`config.mk`:
```
export PLATFORM = asap7
export DESIGN_NAME = lsu_mem_master
export DESIGN_NICKNAME = d
export VERILOG_FILES = /design/src/rtl/lsu_pkg.sv /design/src/rtl/lsu_align.sv /design/src/rtl/lsu_mem_master.sv
export SDC_FILE = /design/constraint.sdc
export NUM_CORES = 1
export LEC_CHECK = 0
export ABC_CLOCK_PERIOD_IN_PS = 1030
export BUFFER_PORTS_ARGS = -buffer_cell BUFx2_ASAP7_75t_R
export CORE_MARGIN = 1.2
export CORE_UTILIZATION = 55
export CORNER = WC
export CTS_BUF_LIST = BUFx4_ASAP7_75t_R BUFx8_ASAP7_75t_R
export DETAILED_ROUTE_END_ITERATION = 7
export PLACE_DENSITY = 0.84
export RECOVER_POWER = 50
export SYNTH_ARGS = -nofsm -noshare
export SYNTH_HDL_FRONTEND = slang
export SYNTH_SLANG_ARGS = --single-unit
```
`constraint.sdc`:
```
# times in ps, capacitances in fF
create_clock -name clk -period 1030 [get_ports clk]
set_clock_uncertainty 5 [all_clocks]
set_input_delay 103 -clock clk [delete_from_list [all_inputs] [get_ports clk]]
set_output_delay 103 -clock clk [all_outputs]
set_load 1 [all_outputs]
```
`src/rtl/lsu_pkg.sv`:
```
// Shared definitions for the load/store memory master: RV32I funct3
// encodings, the FSM state type and the request-classification helpers.
package lsu_pkg;

    localparam logic [2:0] F3_B  = 3'd0;
    localparam logic [2:0] F3_H  = 3'd1;
    localparam logic [2:0] F3_W  = 3'd2;
    localparam logic [2:0] F3_BU = 3'd4;
    localparam logic [2:0] F3_HU = 3'd5;

    typedef enum logic [2:0] {
        IDLE,
        RD,
        RDC,
        WR,
        RESP
    } lsu_state_t;

    // Stores only support SB/SH/SW; loads reject the three unused codes.
    function automatic logic lsu_is_illegal(input logic is_store, input logic [2:0] funct3);
        if (is_store) begin
            return (funct3 > F3_W);
        end
        return (funct3 == 3'd3) || (funct3 == 3'd6) || (funct3 == 3'd7);
    endfunction

    // Halfwords need an even address, words need a word-aligned address.
    function automatic logic lsu_is_misaligned(input logic [2:0] funct3, input logic [1:0] addr_lo);
        case (funct3)
            F3_H, F3_HU: return addr_lo[0];
            F3_W:        return (addr_lo != 2'b00);
            default:     return 1'b0;
        endcase
    endfunction

endpackage

```
`src/rtl/lsu_align.sv`:
```
// Purely combinational lane logic: extracts and extends load data from a
// raw memory word, and merges sub-word store data into a read-back word.
// Lanes are little-endian: byte k lives in bits [8k+7:8k].
module lsu_align
    import lsu_pkg::*;
(
    input  logic [2:0]  funct3,
    input  logic [1:0]  addr_lo,
    input  logic [31:0] raw_word,
    input  logic [31:0] store_data,
    output logic [31:0] load_value,
    output logic [31:0] store_word
);

    logic [4:0]  byte_shift;
    logic [4:0]  half_shift;
    logic [31:0] byte_lane;
    logic [31:0] half_lane;

    // Move the addressed byte/halfword down to bit 0 for extension.
    always_comb begin
        byte_shift = {addr_lo, 3'b000};
        half_shift = {addr_lo[1], 4'b0000};
        byte_lane  = raw_word >> byte_shift;
        half_lane  = raw_word >> half_shift;
    end

    // Load extension: signed for LB/LH, zero for LBU/LHU, pass-through for LW.
    always_comb begin
        load_value = '0;
        case (funct3)
            F3_B:    load_value = {{24{byte_lane[7]}}, byte_lane[7:0]};
            F3_H:    load_value = {{16{half_lane[15]}}, half_lane[15:0]};
            F3_W:    load_value = raw_word;
            F3_BU:   load_value = {24'd0, byte_lane[7:0]};
            F3_HU:   load_value = {16'd0, half_lane[15:0]};
            default: load_value = '0;
        endcase
    end

    // Store merge: clear the target lane in the read-back word and OR in the new data.
    always_comb begin
        store_word = raw_word;
        case (funct3)
            F3_B: store_word = (raw_word & ~(32'h0000_00FF << byte_shift))
                             | ({24'd0, store_data[7:0]} << byte_shift);
            F3_H: store_word = (raw_word & ~(32'h0000_FFFF << half_shift))
                             | ({16'd0, store_data[15:0]} << half_shift);
            F3_W: store_word = store_data;
            default: store_word = raw_word;
        endcase
    end

endmodule

```
`src/rtl/lsu_mem_master.sv`:
```
// Memory-stage load/store initiator for the single-port word-addressed
// DataMemory. One request at a time; sub-word stores are done as
// read-modify-write; misaligned and illegal requests never touch memory.
// All outputs are registered and loaded from the next-state value, so each
// output is high exactly while the FSM sits in the matching state.
module lsu_mem_master
    import lsu_pkg::*;
#(
    parameter int ADDR_W = 32,
    parameter int DATA_W = 32
) (
    input  logic              clk,
    input  logic              rst,
    input  logic              req_valid,
    output logic              req_ready,
    input  logic              req_is_store,
    input  logic [2:0]        req_funct3,
    input  logic [ADDR_W-1:0] req_addr,
    input  logic [DATA_W-1:0] req_wdata,
    output logic              resp_valid,
    output logic [DATA_W-1:0] resp_rdata,
    output logic              resp_misaligned,
    output logic              resp_illegal,
    output logic              mem_read,
    output logic              mem_write,
    output logic [ADDR_W-1:0] mem_addr,
    output logic [DATA_W-1:0] mem_wdata,
    input  logic [DATA_W-1:0] mem_rdata
);

    lsu_state_t        state;
    lsu_state_t        state_next;

    logic              cap_is_store;
    logic [2:0]        cap_funct3;
    logic [ADDR_W-1:0] cap_addr;
    logic [DATA_W-1:0] cap_wdata;

    logic              req_accept;
    logic              req_illegal;
    logic              req_misaligned;
    logic              req_error;
    logic [ADDR_W-1:0] word_addr_next;

    logic [DATA_W-1:0] load_value;
    logic [DATA_W-1:0] store_word;

    // Lane logic always works on the captured request and the live read data,
    // which is only meaningful while in RDC.
    lsu_align u_align (
        .funct3     (cap_funct3),
        .addr_lo    (cap_addr[1:0]),
        .raw_word   (mem_rdata),
        .store_data (cap_wdata),
        .load_value (load_value),
        .store_word (store_word)
    );

    // Classify the incoming request; illegal wins so at most one flag is set.
    always_comb begin
        req_accept     = (state == IDLE) && req_valid;
        req_illegal    = lsu_is_illegal(req_is_store, req_funct3);
        req_misaligned = !req_illegal && lsu_is_misaligned(req_funct3, req_addr[1:0]);
        req_error      = req_illegal || req_misaligned;
        word_addr_next = req_accept ? {req_addr[ADDR_W-1:2], 2'b00}
                                    : {cap_addr[ADDR_W-1:2], 2'b00};
    end

    // State register.
    always_ff @(posedge clk) begin
        if (rst) begin
            state <= IDLE;
        end else begin
            state <= state_next;
        end
    end

    // Next-state logic: errors skip memory, SW writes directly, everything else reads first.
    always_comb begin
        state_next = state;
        case (state)
            IDLE: begin
                if (req_valid) begin
                    if (req_error) begin
                        state_next = RESP;
                    end else if (req_is_store && (req_funct3 == F3_W)) begin
                        state_next = WR;
                    end else begin
                        state_next = RD;
                    end
                end
            end
            RD:      state_next = RDC;
            RDC:     state_next = cap_is_store ? WR : RESP;
            WR:      state_next = RESP;
            RESP:    state_next = IDLE;
            default: state_next = IDLE;
        endcase
    end

    // Capture all request fields on the accept edge; they stay put for the whole access.
    always_ff @(posedge clk) begin
        if (rst) begin
            cap_is_store <= 1'b0;
            cap_funct3   <= '0;
            cap_addr     <= '0;
            cap_wdata    <= '0;
        end else if (req_accept) begin
            cap_is_store <= req_is_store;
            cap_funct3   <= req_funct3;
            cap_addr     <= req_addr;
            cap_wdata    <= req_wdata;
        end
    end

    // Handshake and memory strobes, registered from the state being entered.
    always_ff @(posedge clk) begin
        if (rst) begin
            req_ready <= 1'b1;
            mem_read  <= 1'b0;
            mem_write <= 1'b0;
            mem_addr  <= '0;
            mem_wdata <= '0;
        end else begin
            req_ready <= (state_next == IDLE);
            mem_read  <= (state_next == RD);
            mem_write <= (state_next == WR);
            if ((state_next == RD) || (state_next == WR)) begin
                mem_addr <= word_addr_next;
            end else begin
                mem_addr <= '0;
            end
            if (state_next == WR) begin
                mem_wdata <= req_accept ? req_wdata : store_word;
            end else begin
                mem_wdata <= '0;
            end
        end
    end

    // Response pulse plus result/flags, which are refreshed only when entering RESP.
    always_ff @(posedge clk) begin
        if (rst) begin
            resp_valid      <= 1'b0;
            resp_rdata      <= '0;
            resp_misaligned <= 1'b0;
            resp_illegal    <= 1'b0;
        end else begin
            resp_valid <= (state_next == RESP);
            if (state_next == RESP) begin
                if (req_accept) begin
                    resp_rdata      <= '0;
                    resp_misaligned <= req_misaligned;
                    resp_illegal    <= req_illegal;
                end else if ((state == RDC) && !cap_is_store) begin
                    resp_rdata      <= load_value;
                    resp_misaligned <= 1'b0;
                    resp_illegal    <= 1'b0;
                end else begin
                    resp_rdata      <= '0;
                    resp_misaligned <= 1'b0;
                    resp_illegal    <= 1'b0;
                end
            end
        end
    end

endmodule

```
Word-level counts from Yosys, hierarchy flattened
Cells that the tools add are included.
W data, S select, Z words.
{"block": "totals", "ff_bits": 173, "out_inout_bits": 102}
{"block": "classes", "magnitude_cmp": 1, "n_eq_ne": 16, "shifts": 6, "mux": 17, "reduce_logical": 17, "n_bitwise": 8}
{"cell": "$pmux W32 S5", "count": 1}
{"cell": "$mux W32", "count": 4}
{"cell": "$pmux W32 S3", "count": 1}
{"cell": "$and A32 B32 Y32", "count": 2}
{"cell": "$not A32 Y32", "count": 2}
{"cell": "$or A32 B32 Y32", "count": 2}
{"cell": "$shl A16 B5 Y32", "count": 1}
{"cell": "$shl A16 B5 Y32 const A", "count": 1}
{"cell": "$shl A8 B5 Y32", "count": 1}
{"cell": "$shl A8 B5 Y32 const A", "count": 1}
{"cell": "$shr A32 B5 Y16", "count": 1}
{"cell": "$shr A32 B5 Y8", "count": 1}
{"cell": "$eq A3 B2 Y1 const B", "count": 6}
{"cell": "$eq A3 B3 Y1 const B", "count": 6}
{"cell": "$eq A3 B1 Y1 const B", "count": 4}
{"cell": "$pmux W3 S4", "count": 1}
{"cell": "$logic_not A3 Y1", "count": 3}
{"cell": "$mux W3", "count": 3}
{"cell": "$reduce_or A2 Y1", "count": 3}
{"cell": "$mux W1", "count": 5}
{"cell": "$logic_and A1 B1 Y1", "count": 4}
{"cell": "$logic_or A1 B1 Y1", "count": 4}
{"cell": "$gt A3 B2 Y1 const B", "count": 1}
{"cell": "$logic_not A1 Y1", "count": 2}
{"cell": "4 further kinds", "count": 5}

Logic depth before layout (Yosys ltp)
Gate-level depths: netlist of run 1.
{"block": "depth", "word_depth": 14, "depth_mapped": 8, "mapped_depth_nobuf": 5}

Hierarchy
A second synthesis of run 1 with hierarchy kept.
{"block": "hier_totals", "hier_cells": 970, "area_unflattened_um2": 122.370}
{"mod": "lsu_mem_master", "n_inst": 1, "area_per_inst_um2": 100.923, "seq_area_each_um2": 49.572, "cells_per_inst": 768}
{"mod": "lsu_align", "n_inst": 1, "area_per_inst_um2": 21.447, "seq_area_each_um2": 0.000, "cells_per_inst": 202}

Worst setup path after synthesis of run 1
OpenSTA, ideal clock, no wires.
{"block": "synth_timing", "kind": "in2reg", "startpoint": "input req_valid", "endpoint": "register mem_wdata[14]", "slack_ps": 601.5, "path_stages": 8, "t_arrival_ps": 396.2, "setup_ps": 27.3, "n_path_buf": 3, "path_cell_list": "BUFx6f -> AND4x2 -> NAND3x2 -> NOR3x2 -> OA21x2 -> BUFx6f -> OA211x2 -> BUFx3"}
{"block": "synth_between", "elab_chain_cells": 5, "word_cells_on_any_way": 7, "cone_classes": "eq/ne: 1; mux: 3; bitwise: 1; reduce/logical: 2"}
{"element": "start, declared", "line_no": "lsu_mem_master.sv:14", "text": "input logic req_valid,"}
{"element": "$mux W3", "line_no": "lsu_mem_master.sv:83", "text": "if (req_valid) begin"}
{"element": "$pmux W3 S4", "line_no": "lsu_mem_master.sv:81", "text": "case (state)"}
{"element": "$eq A3 B2 Y1", "line_no": "lsu_mem_master.sv:133", "text": "if (state_next == WR) begin"}
{"element": "$not A1 Y1 (no line)"}
{"element": "$reduce_or A2 Y1 (no line)"}
{"element": "end signal, assigned", "line_no": "lsu_mem_master.sv:134", "text": "mem_wdata <= req_accept ? req_wdata : store_word;"}
{"element": "end, declared", "line_no": "lsu_mem_master.sv:27", "text": "output logic [DATA_W-1:0] mem_wdata,"}
Several ways; a longest one is shown, not always the timed one.
A chain may end at the register's enable or synchronous reset.

Worst setup path after layout of run 1
{"block": "layout_timing", "startpoint": "input rst", "endpoint": "register mem_wdata[18]"}
{"block": "layout_between", "elab_chain_cells": 1}
{"element": "start, declared", "line_no": "lsu_mem_master.sv:13", "text": "input logic rst,"}
{"element": "$reduce_or A2 Y1 (no line)"}
Every way passes these cells.

==> summary.md, run 1 <==
| Metric | Value |
|---|---|
| Area Growth Syn to Fin | `10.74%` |
| Die ar. | `300.2 µm²` |
| Root buffer cell | `BUFx4` |
| Synth area leaders | `DFFHQNx1 (40%), OA211x2 (9.2%), BUFx2 (6.0%)` |
| Tightest Pin Transition | `between 600 and 700 ps` |
| Critical path's largest stage delay | `a little over 300 ps` |
| Clk slew on worst S/H paths | `between 30 and 40 ps` |
| Number of diodes | `0` |
| Crit path time final | `~730 ps` |
| Die extent in x | `17.33 µm` |
| Reg2reg end | `resp_rdata[15]` |
| DR WL/cell | `2.377 µm` |
| Maximum clock frequency | `1368 MHz` |
| Tcrit/Tclk final | `0.7098` |
| CP max FO | `63` |
| Synth top area share | `0.4045` |
| Adder-cell share of the synthesized area | `0` |
| Synth cell count leaders | `DFFHQNx1 (170), INVx1 (149), BUFx2 (101), OA211x2 (97), NAND2x1 (65)` |
| Fillers | `around 1,200` |
| Slowest stage cell, crit path | `INVx1` |
| Worst-Skew Late Latency | `119 ps` |
| Power Density | `between 2000 and 3000 mW/mm²` |
| Die H | `about 17 µm` |
| Cell taking the most area after synthesis | `DFFHQNx1` |
| Delay-heaviest family, CP | `buffers and inverters` |
| TritonCTS Buffers | `17` |
| Via Count | `between 9,000 and 10,000` |
| R2R cell count | `5` |
| Row cnt | `54` |
| Fraction of registers with async set/reset | `0` |
| Setup TNS | `0 ps` |
| Starting Density | `0.5660` |
| Post-detail-place hpwl | `around 2100 µm` |
| GRT Util Overall | `0.1112` |
| Clock Path Buffers | `2` |
| Pin count of the biggest net entering global routing | `78` |
| Type of origin of the critical path | `primary input` |
| Final Hold Vio Count | `0` |
| I/O pin count | `just over 200` |
| Critical path, cell by cell | `BUFx2 > INVx1 > OA21x2 > AND4x2` |
| Worst R2R Setup Slack | `about 370 ps` |
| Max cap viols | `0` |
| Simple-Gate Fraction of Synth Area | `0.1805` |
| Endpoint, Worst Hold | `cap_wdata[14]` |
| Hold Startpoint | `req_wdata[14]` |
| Status | `finished, violations left` |
| DRC | `0` |
| Cell variety after synth | `30` |
| Port bufs | `approximately 200` |
| Slew Viols, Final | `64` |
| Gpl congestion | `between 0.6 and 0.7` |
| Failing checks | `slew limit` |
| Vias in the first global route | `about 8,000` |
| Mean post-synth cell area | `~0.12 µm²` |
| Synth Instances | `slightly below 1,000` |
| Postcts setup bufs | `0` |
| Worst R2R Start | `cap_funct3[0]` |
| Final core occ | `0.6268` |
| Synthesized flop and latch total | `170` |
| Final wirelength | `between 2000 and 3000 µm` |
| Worst Setup End Kind | `flip-flop` |
| CP Class | `in -> reg` |
| TritonCTS clock tree | `built` |
| WHS Path Cells | `2` |
| Total core area | `216.5 µm²` |
| Req. time, crit path | `between 1000 and 1500 ps` |
| Final setup viols | `0` |
| Sink Count | `between 150 and 200` |
| Pre-antenna DRT Iters | `4` |
| Post-route ant nets | `0` |
| Post-CTS Resized | `0` |
| Arrival time worst endpoint | `between 800 and 900 ps` |
| Synth warnings | `1` |
| Leakage power | `between 1.5 and 2 µW` |
| Worst path bufs/invs | `2` |
| CTS Hold Buffers Added | `0` |
| Worst Hold Class | `in -> reg` |
| Final net count | `1,177` |
| CTS HTree Levels | `4` |
| XOR/XNOR Fraction of Synth Area | `0` |
| RSZ-0062 raised after global routing | `false` |
| Cell Area, Synth | `between 100 and 150 µm²` |
| Slew HR | `-0.8997` |
| Synth Flop Type | `DFFHQNx1` |
| Initial DRC Count | `261` |
| Global route overflow | `0` |
| Top-count cell post-synth | `DFFHQNx1` |
| First-pass GRT wire length | `between 4000 and 5000 µm` |
| Vias per inst | `7.554` |
| Seq/Total Area, Yosys | `0.4045` |
| Maximum VDD drop | `~1200 µV` |
| Ratio of cells with drive above 1 in the final layout | `0.4407` |
| Compound-Gate Fraction of Synth Area | `0.2650` |
| Main combinational cell family by area after synthesis | `compound AO/OA/AOI/OAI gates` |
==> logic make-up after synthesis <==
group,after synthesis
buffers and inverters,297
AND/OR/NAND/NOR,236
flip-flops,170
AO/OA/AOI/OAI,288
other,1
==> layout make-up <==
cell class | instances | area [µm²] | share of cell area
Tie cell | 2 | 0.08748 | 0.0006446
Tap cell | 108 | 3.149 | 0.02321
Inverter | 149 | 6.517 | 0.04802
Multi-Input combinational cell | 524 | 54.57 | 0.4021
Timing Repair Buffer | 210 | 15.35 | 0.1131
Clock inverter | 15 | 3.558 | 0.02621
Sequential cell | 170 | 49.57 | 0.3653
Clock buffer | 17 | 2.901 | 0.02138
==> stage by stage <==
step                      instance area, µm²  worst slack, ps  instances  hold WS (ps)  total power [µW]
final                                  135.7            298.9       1195         16.28             369.2
after global routing                   135.7            280.5       1195         8.989             377.6
after CTS                              135.8            383.4       1195         13.72             368.2
after detailed placement               129.3            391.1       1163         92.78             255.1
after global placement                 129.3            406.9       1163         92.65             254.6
after floorplan                        122.6            601.5        993         90.13             248.3
==> report_power, final <==
part	switching (µW)	internal (µW)	leakage (µW)
clock network	66.0	51.6	0.0856
registers	5.45	166	0.451
logic	41.8	36.7	1.15
total	113	254	1.69
==> state kept, by name (all words and copies together) (netlist names), 3 cells and up <==
register and cells:
cap_addr 32, cap_wdata 32, mem_wdata 32, resp_rdata 32, mem_addr 30, cap_funct3 3, state 3
==> layout by cell type, fill, tap and decap left out, types with 16 or more instances in the layout <==
cell,netlist,routed
BUFx2,101,209
DFFHQNx1,170,170
INVx1,149,149
OA211x2,97,97
NAND2x1,65,65
AO21x1,64,64
AND2x2,52,52
OR2x2,32,32
AO221x1,32,32
AOI21x1,28,28
OA21x2,28,28
OAI21x1,21,21
AND3x1,20,20
AND4x2,17,16
BUFx8,0,16
==> how the worst max path moves through the flow <==
stage	startpoint	endpoint	cells past startpoint
6_report	rst	mem_wdata[18]	4
5_1_grt	rst	mem_wdata[23]	4
4_1_cts	cap_funct3[0]	resp_rdata[15]	5
3_5_place_dp	cap_funct3[0]	resp_rdata[15]	5
3_3_place_gp	cap_funct3[0]	resp_rdata[15]	5
2_1_floorplan	req_valid	mem_wdata[14]	8
==> metal layers <==
metal  share of wire  track usage  vias to the layer above  routed length (µm)
M7                 0            0                        -                   0
M6                 0            0                        0                   0
M5             0.057      0.04206                        0                 161
M4              0.15      0.04784                      163                 415
M3              0.44       0.2015                      821                1253
M2              0.36       0.2575                     4606                1010
M1                 -            -                     3437                   -
Note: power is estimated with default switching activity, not from simulation.
==> inputs of run 2 (changes only) <==
--- a/config.mk
+++ b/config.mk
@@ -5,10 +5,10 @@
 export SDC_FILE = /design/constraint.sdc
 export NUM_CORES = 1
 export LEC_CHECK = 0
-export ABC_CLOCK_PERIOD_IN_PS = 1030
+export ABC_CLOCK_PERIOD_IN_PS = 650
 export BUFFER_PORTS_ARGS = -buffer_cell BUFx2_ASAP7_75t_R
 export CORE_MARGIN = 1.2
-export CORE_UTILIZATION = 55
+export CORE_UTILIZATION = 52
 export CORNER = WC
 export CTS_BUF_LIST = BUFx4_ASAP7_75t_R BUFx8_ASAP7_75t_R
 export DETAILED_ROUTE_END_ITERATION = 7
==> constraint.sdc (replaced) <==
# times in ps, capacitances in fF
create_clock -name clk -period 650 [get_ports clk]
set_clock_uncertainty 5 [all_clocks]
set_input_delay 65 -clock clk [delete_from_list [all_inputs] [get_ports clk]]
set_output_delay 65 -clock clk [all_outputs]
set_load 1 [all_outputs]
==> run 2 against run 1 <==
Compared with the run above:
- the flow now finishes without violations
- first-iteration DRC count is 59% higher
- final cell count increased by 6.0%
- largest power group unchanged
- via count increased by 5.3%
- cell area up 2.0%
- setup slack got worse by 210 ps
- largest cell class unchanged
- core utilization shrank 2.8 points
- clock power is 47% higher
==> summary.md, run 2 (synthesized netlist as in run 1, its figures left out) <==
| Metric | Value |
|---|---|
| Status | `completed` |
| Die H | `17.75 µm (+2.5%)` |
| Final core occ | `0.5992 (-0.02761)` |
| M4 Routed Length | `397 µm (-4.3%)` |
| Post-route ant nets | `0 (unchanged)` |
| Vias in the first global route | `8,413 (+3.7%)` |
| Fillers | `1,192 (+3.6%)` |
| Commonest non-fill, non-tap cell in the layout | `BUFx2` |
| Die ar. | `315.1 µm² (+5.0%)` |
| Maximum clock frequency | `roughly 1800 MHz` |
| Post-CTS Resized | `0 (unchanged)` |
| Type of origin of the critical path | `flip-flop` |
| Via Count | `9,503 (+5.3%)` |
| I/O pin count | `205 (unchanged)` |
| CTS HTree Levels | `4 (unchanged)` |
| Starting Density | `0.5304 (-0.03564)` |
| Row cnt | `56 (+3.7%)` |
| DRC | `0 (unchanged)` |
| Port bufs | `202 (unchanged)` |
| Ratio of cells with drive above 1 in the final layout | `0.4727 (+0.03206)` |
| GRT Util Overall | `0.1086 (-0.002593)` |
| First-pass GRT wire length | `4442 µm (+4.1%)` |
| Tightest Pin Transition | `318.8 ps (-289.1 ps)` |
| Worst-Skew Late Latency | `117 ps (about the same)` |
| Initial DRC Count | `415 (+59%)` |
| CP Class | `reg -> reg` |
| Cell count after placement | `1,173 (+0.86%)` |
| Sink Count | `170 (unchanged)` |
| Leakage power | `1.744 µW (+3.3%)` |
| Req. time, crit path | `739 ps (-374 ps)` |
| Gpl congestion | `0.6024 (-4.9%)` |
| Final setup viols | `0 (unchanged)` |
| Clk slew on worst S/H paths | `28 ps (-3 ps)` |
| Number of diodes | `0 (unchanged)` |
| Post-detail-place hpwl | `2147 µm (+2.3%)` |
| Area Growth Syn to Fin | `12.98%` |
| Hold slack | `6.707 ps (-9.570 ps)` |
| TritonCTS Buffers | `17 (unchanged)` |
| Worst Setup End Kind | `flip-flop` |
| Worst Hold Class | `in -> reg` |
| Arrival time worst endpoint | `652 ps (-162 ps)` |
| Most frequent cells in the layout | `BUFx2 (277), DFFHQNx1 (170), INVx1 (148), OA211x2 (97), NAND2x1 (65)` |
| Final Hold Vio Count | `0 (unchanged)` |
| Crit path time final | `~560 ps` |
| Top Layer Used | `M5` |
| Root buffer cell | `BUFx4` |
| TritonCTS clock tree | `built` |
| Tcrit/Tclk final | `0.8654` |
| Pin count of the biggest net entering global routing | `57 (-27%)` |
| Slew HR | `0.003594 (+0.9033)` |
| Clock Path Buffers | `2 (unchanged)` |
| Final wirelength | `2928 µm (+3.1%)` |
| Setup TNS | `0 ps (unchanged)` |
| Postcts setup bufs | `0 (unchanged)` |
| Die extent in x | `17.75 µm (+2.5%)` |
| RSZ-0062 raised after global routing | `false` |
| Wire length on M3 | `1364 µm (+8.9%)` |
| Slew Viols, Final | `0 (-100%)` |
| Power Density | `4154 mW/mm² (+53%)` |
| DRT M2 WL | `1012 µm (+0.20%)` |
| CP max FO | `56 (-11%)` |
| Global route overflow | `0 (unchanged)` |
| Total core area | `231.1 µm² (+6.7%)` |
| Pre-antenna DRT Iters | `7 (+3)` |
| Max cap viols | `0 (unchanged)` |
| DR WL/cell | `2.311 µm (-2.8%)` |
| Maximum VDD drop | `1747 µV (+46%)` |
| Vias per inst | `7.500 (-0.71%)` |
| Final net count | `1,246 (+5.9%)` |
| Final Non-Filler Cells | `1,267 (+6.0%)` |
-- run 2: per-stage QoR --
step,total power [µW],setup WS (ps),area [µm²]
6_report,575.1,87.46,138.5
5_1_grt,589.3,81.96,138.5
4_1_cts,573.2,144.5,137.4
3_5_place_dp,403.3,152.3,130.0
3_3_place_gp,402.6,153.0,130.0
2_1_floorplan,392.6,233.5,122.6
-- run 2: final cells by class --
| class | count | area [µm²] | area share |
|---|---|---|---|
| tie | 2 | 0.08748 | 0.0006318 |
| sequential | 170 | 49.57 | 0.3580 |
| tap | 112 | 3.266 | 0.02359 |
| inverter | 149 | 6.546 | 0.04728 |
| timing repair buffer | 279 | 20.40 | 0.1473 |
| multi-input combinational | 524 | 54.33 | 0.3924 |
| clock buffer | 18 | 3.076 | 0.02222 |
| clock inverter | 13 | 1.181 | 0.008530 |
-- run 2: per-layer routing --
metal | up-vias | track usage
M1 | 3575 | -
M2 | 4830 | 0.2459
M3 | 914 | 0.2092
M4 | 184 | 0.03826
M5 | 0 | 0.03872
M6 | 0 | 0
M7 | - | 0
-- run 2: repair_timing --
action / in CTS / in global routing
hold buffers: 43 / 20
hold endpoints to repair: 43 / 20
endpoints found under the setup margin: 0 / 0
-- run 2: worst paths after layout --
check / start / to / slack, ps / depth (start not counted)
worst max-delay path: state[2] / mem_wdata[16] / 87 / 5
worst min-delay path: mem_rdata[2] / resp_rdata[2] / 7 / 4
worst max register to register: state[2] / mem_wdata[16] / 87 / 5
worst min register to register: resp_rdata[1] / resp_rdata[1] / 94 / 2
-- run 2: critical path, cell delays in order (launching register included) --
cell and delay, ps:
DFFHQNx1 115, AND4x1 84, BUFx2 145, AO21x1 66
AO221x1 38, AND4x2 54
-- run 2: where the power goes --
group	internal [µW]	switching (µW)	total, µW
logic	61.2	68.6	131
clock network	79.9	92.9	173
registers	263	7.67	271
total	404	169	575
==> inputs of run 3 (changes only) <==
--- a/config.mk
+++ b/config.mk
@@ -10,10 +10,11 @@
 export CORE_MARGIN = 1.2
 export CORE_UTILIZATION = 52
 export CORNER = WC
-export CTS_BUF_LIST = BUFx4_ASAP7_75t_R BUFx8_ASAP7_75t_R
+export CTS_BUF_LIST = BUFx8_ASAP7_75t_R
 export DETAILED_ROUTE_END_ITERATION = 7
 export PLACE_DENSITY = 0.84
 export RECOVER_POWER = 50
+export SLEW_MARGIN = 20
 export SYNTH_ARGS = -nofsm -noshare
 export SYNTH_HDL_FRONTEND = slang
 export SYNTH_SLANG_ARGS = --single-unit
==> run 3 against run 2 <==
Compared with the run above:
- cell area shrank 3.1%
- wire length shrank 2.2%
- first-iteration DRC count shrank 2.2%
- final cell count shrank 4.8%
- register-to-register slack gained 7 ps
- setup slack gained 7.3 ps
- global-route usage shrank 0.17 points
- sequential power is essentially flat
- clock power is essentially flat
- critical path type unchanged
- non-clock buffer count shrank 61
==> summary.md, run 3 (synthesized netlist as in run 1, its figures left out) <==
| Metric | Value |
|---|---|
| Switching share of power | `0.2933 (-0.0009122)` |
| Worst Hold Class | `in -> reg` |
| Net Switching | `167.7 µW (-0.89%)` |
| Final setup viols | `0 (unchanged)` |
| Post-detail-place hpwl | `2147 µm (unchanged)` |
| Postcts setup bufs | `0 (unchanged)` |
| Ratio of cells with drive above 1 in the final layout | `0.4433 (-0.02940)` |
| Commonest non-fill, non-tap cell in the layout | `BUFx2` |
| Req. time, crit path | `715 ps (-24 ps)` |
| Arrival time worst endpoint | `621 ps (-31 ps)` |
| Final instance area | `134.2 µm² (-3.1%)` |
| Type of origin of the critical path | `flip-flop` |
| Seq pwr share | `0.475 (+0.003)` |
| Port bufs | `202 (unchanged)` |
| Starting Density | `0.5304 (unchanged)` |
| Slew HR | `0.02107 (+0.01747)` |
| Die H | `17.75 µm (unchanged)` |
| Placed cell areas | `130.0 µm² (unchanged)` |
| Status | `completed` |
| Global route overflow | `0 (unchanged)` |
| Pre-antenna DRT Iters | `4 (-3)` |
| Number of diodes | `0 (unchanged)` |
| Row cnt | `56 (unchanged)` |
| Maximum VDD drop | `1738 µV (-0.47%)` |
| Slowest stage cell, crit path | `BUFx2` |
| TritonCTS Buffers | `17 (unchanged)` |
| Die extent in x | `17.75 µm (unchanged)` |
| RSZ-0062 raised after global routing | `false` |
| Critical path, cell by cell | `AND4x1 > BUFx2 > AO21x1 > AO221x1 > AND4x2` |
| Most frequent cells in the layout | `BUFx2 (214), DFFHQNx1 (170), INVx1 (148), OA211x2 (97), NAND2x1 (65)` |
| Leakage power | `1.692 µW (-3.0%)` |
| Post-CTS Resized | `0 (unchanged)` |
| Final Hold Vio Count | `0 (unchanged)` |
| Die ar. | `315.1 µm² (unchanged)` |
| Worst-Skew Late Latency | `92 ps (-26 ps)` |
| Maximum clock frequency | `1801 MHz (+1.3%)` |
| Post-route ant nets | `0 (unchanged)` |
| CTS Hold Buffers Added | `0 (-100%)` |
| CP max FO | `56 (unchanged)` |
| Final wirelength | `2863 µm (-2.2%)` |
| GRT Util Overall | `0.1069 (-0.001750)` |
| Critical path's largest stage delay | `146 ps (about the same)` |
| Final net count | `1,185 (-4.9%)` |
| Worst path bufs/invs | `1 (unchanged)` |
| Worst Setup End Kind | `flip-flop` |
| Logic gate share of total power | `0.220 (-0.008)` |
| CTS HTree Levels | `4 (unchanged)` |
| DRC | `0 (unchanged)` |
| First-pass GRT wire length | `4361 µm (-1.8%)` |
| Power Density | `4262 mW/mm² (+2.6%)` |
| Area occupied by multi-input gates | `54.33 µm² (unchanged)` |
| Vias per inst | `7.612 (+1.5%)` |
| Total core area | `231.1 µm² (unchanged)` |
| Slew Viols, Final | `0 (unchanged)` |
| FF+latch area | `49.57 µm² (unchanged)` |
| Clock share of power | `0.306 (+0.005)` |
| Area Growth Syn to Fin | `9.482%` |
| Pin count of the biggest net entering global routing | `57 (unchanged)` |
| Root buffer cell | `BUFx8` |
| Clock Path Buffers | `2 (unchanged)` |
| Setup TNS | `0 ps (unchanged)` |
| DR WL/cell | `2.374 µm (+2.7%)` |
| TritonCTS clock tree | `built` |
| Fillers | `1,207 (+1.3%)` |
| Tcrit/Tclk final | `0.8542 (-0.01129)` |
| Clk slew on worst S/H paths | `26 ps (about the same)` |
| Initial DRC Count | `406 (-2.2%)` |
| Gpl congestion | `0.6024 (unchanged)` |
| Sink Count | `170 (unchanged)` |
| Max cap viols | `0 (unchanged)` |
| Pint | `402.4 µW (-0.45%)` |
| Vias in the first global route | `8,149 (-3.1%)` |
| Via Count | `9,180 (-3.4%)` |
| Delay-heaviest family, CP | `buffers and inverters` |
| Tightest Pin Transition | `313.3 ps (-5.592 ps)` |
| Crit path time final | `555.2 ps (-7.336 ps)` |
| I/O pin count | `205 (unchanged)` |
| CP Class | `reg -> reg` |
## run 3: final timing paths
kind         slack (ps)  cells past startpoint             to          start
max                  95                      5  mem_wdata[16]       state[2]
min                   8                      2  cap_wdata[11]  req_wdata[11]
max reg2reg          95                      5  mem_wdata[16]       state[2]
min reg2reg          94                      2  resp_rdata[1]  resp_rdata[1]
## run 3: layer usage
metal | up-vias | global-route usage | routed length (µm)
M5 | 0 | 0.04062 | 164
M1 | 3453 | - | -
M7 | - | 0 | 0
M4 | 182 | 0.03960 | 391
M6 | 0 | 0 | 0
M2 | 4701 | 0.2434 | 994
M3 | 844 | 0.2011 | 1312
## run 3: worst register-to-register path: stages, from the launching register on
cell and delay, ps:
DFFHQNx1 115, AND4x1 85, BUFx2 146, AO21x1 94
AO221x1 37, AND4x2 53
## run 3: cell type report
type | count | share of cell area
clock buffer | 18 | 0.02347
sequential | 170 | 0.3695
inverter | 149 | 0.04879
timing repair buffer | 218 | 0.1195
tie | 2 | 0.0006520
tap | 112 | 0.02434
multi-input combinational | 524 | 0.4049
clock inverter | 13 | 0.008802
## run 3: power groups by stage
stage                     clock (µW)  combinational (µW)  sequential, µW
after floorplan                    0                 114             278
after global placement             0                 123             280
after detailed placement           0                 123             280
after CTS                        176                 124             271
after global routing             183                 131             272
final                            175                 126             271
## run 3: metrics by stage
stage	total power (µW)	setup slack, ps	hold slack, ps	utilization	std cells
floorplan	392.6	233.5	77.14	-	993
global placement	402.6	153.0	92.82	0.5625	1173
detailed placement	403.3	152.3	94.06	0.5625	1173
CTS	571.5	146.4	3.266	0.5812	1204
global route	586.0	83.69	2.121	0.5806	1206
finish	571.8	94.79	7.811	0.5806	1206
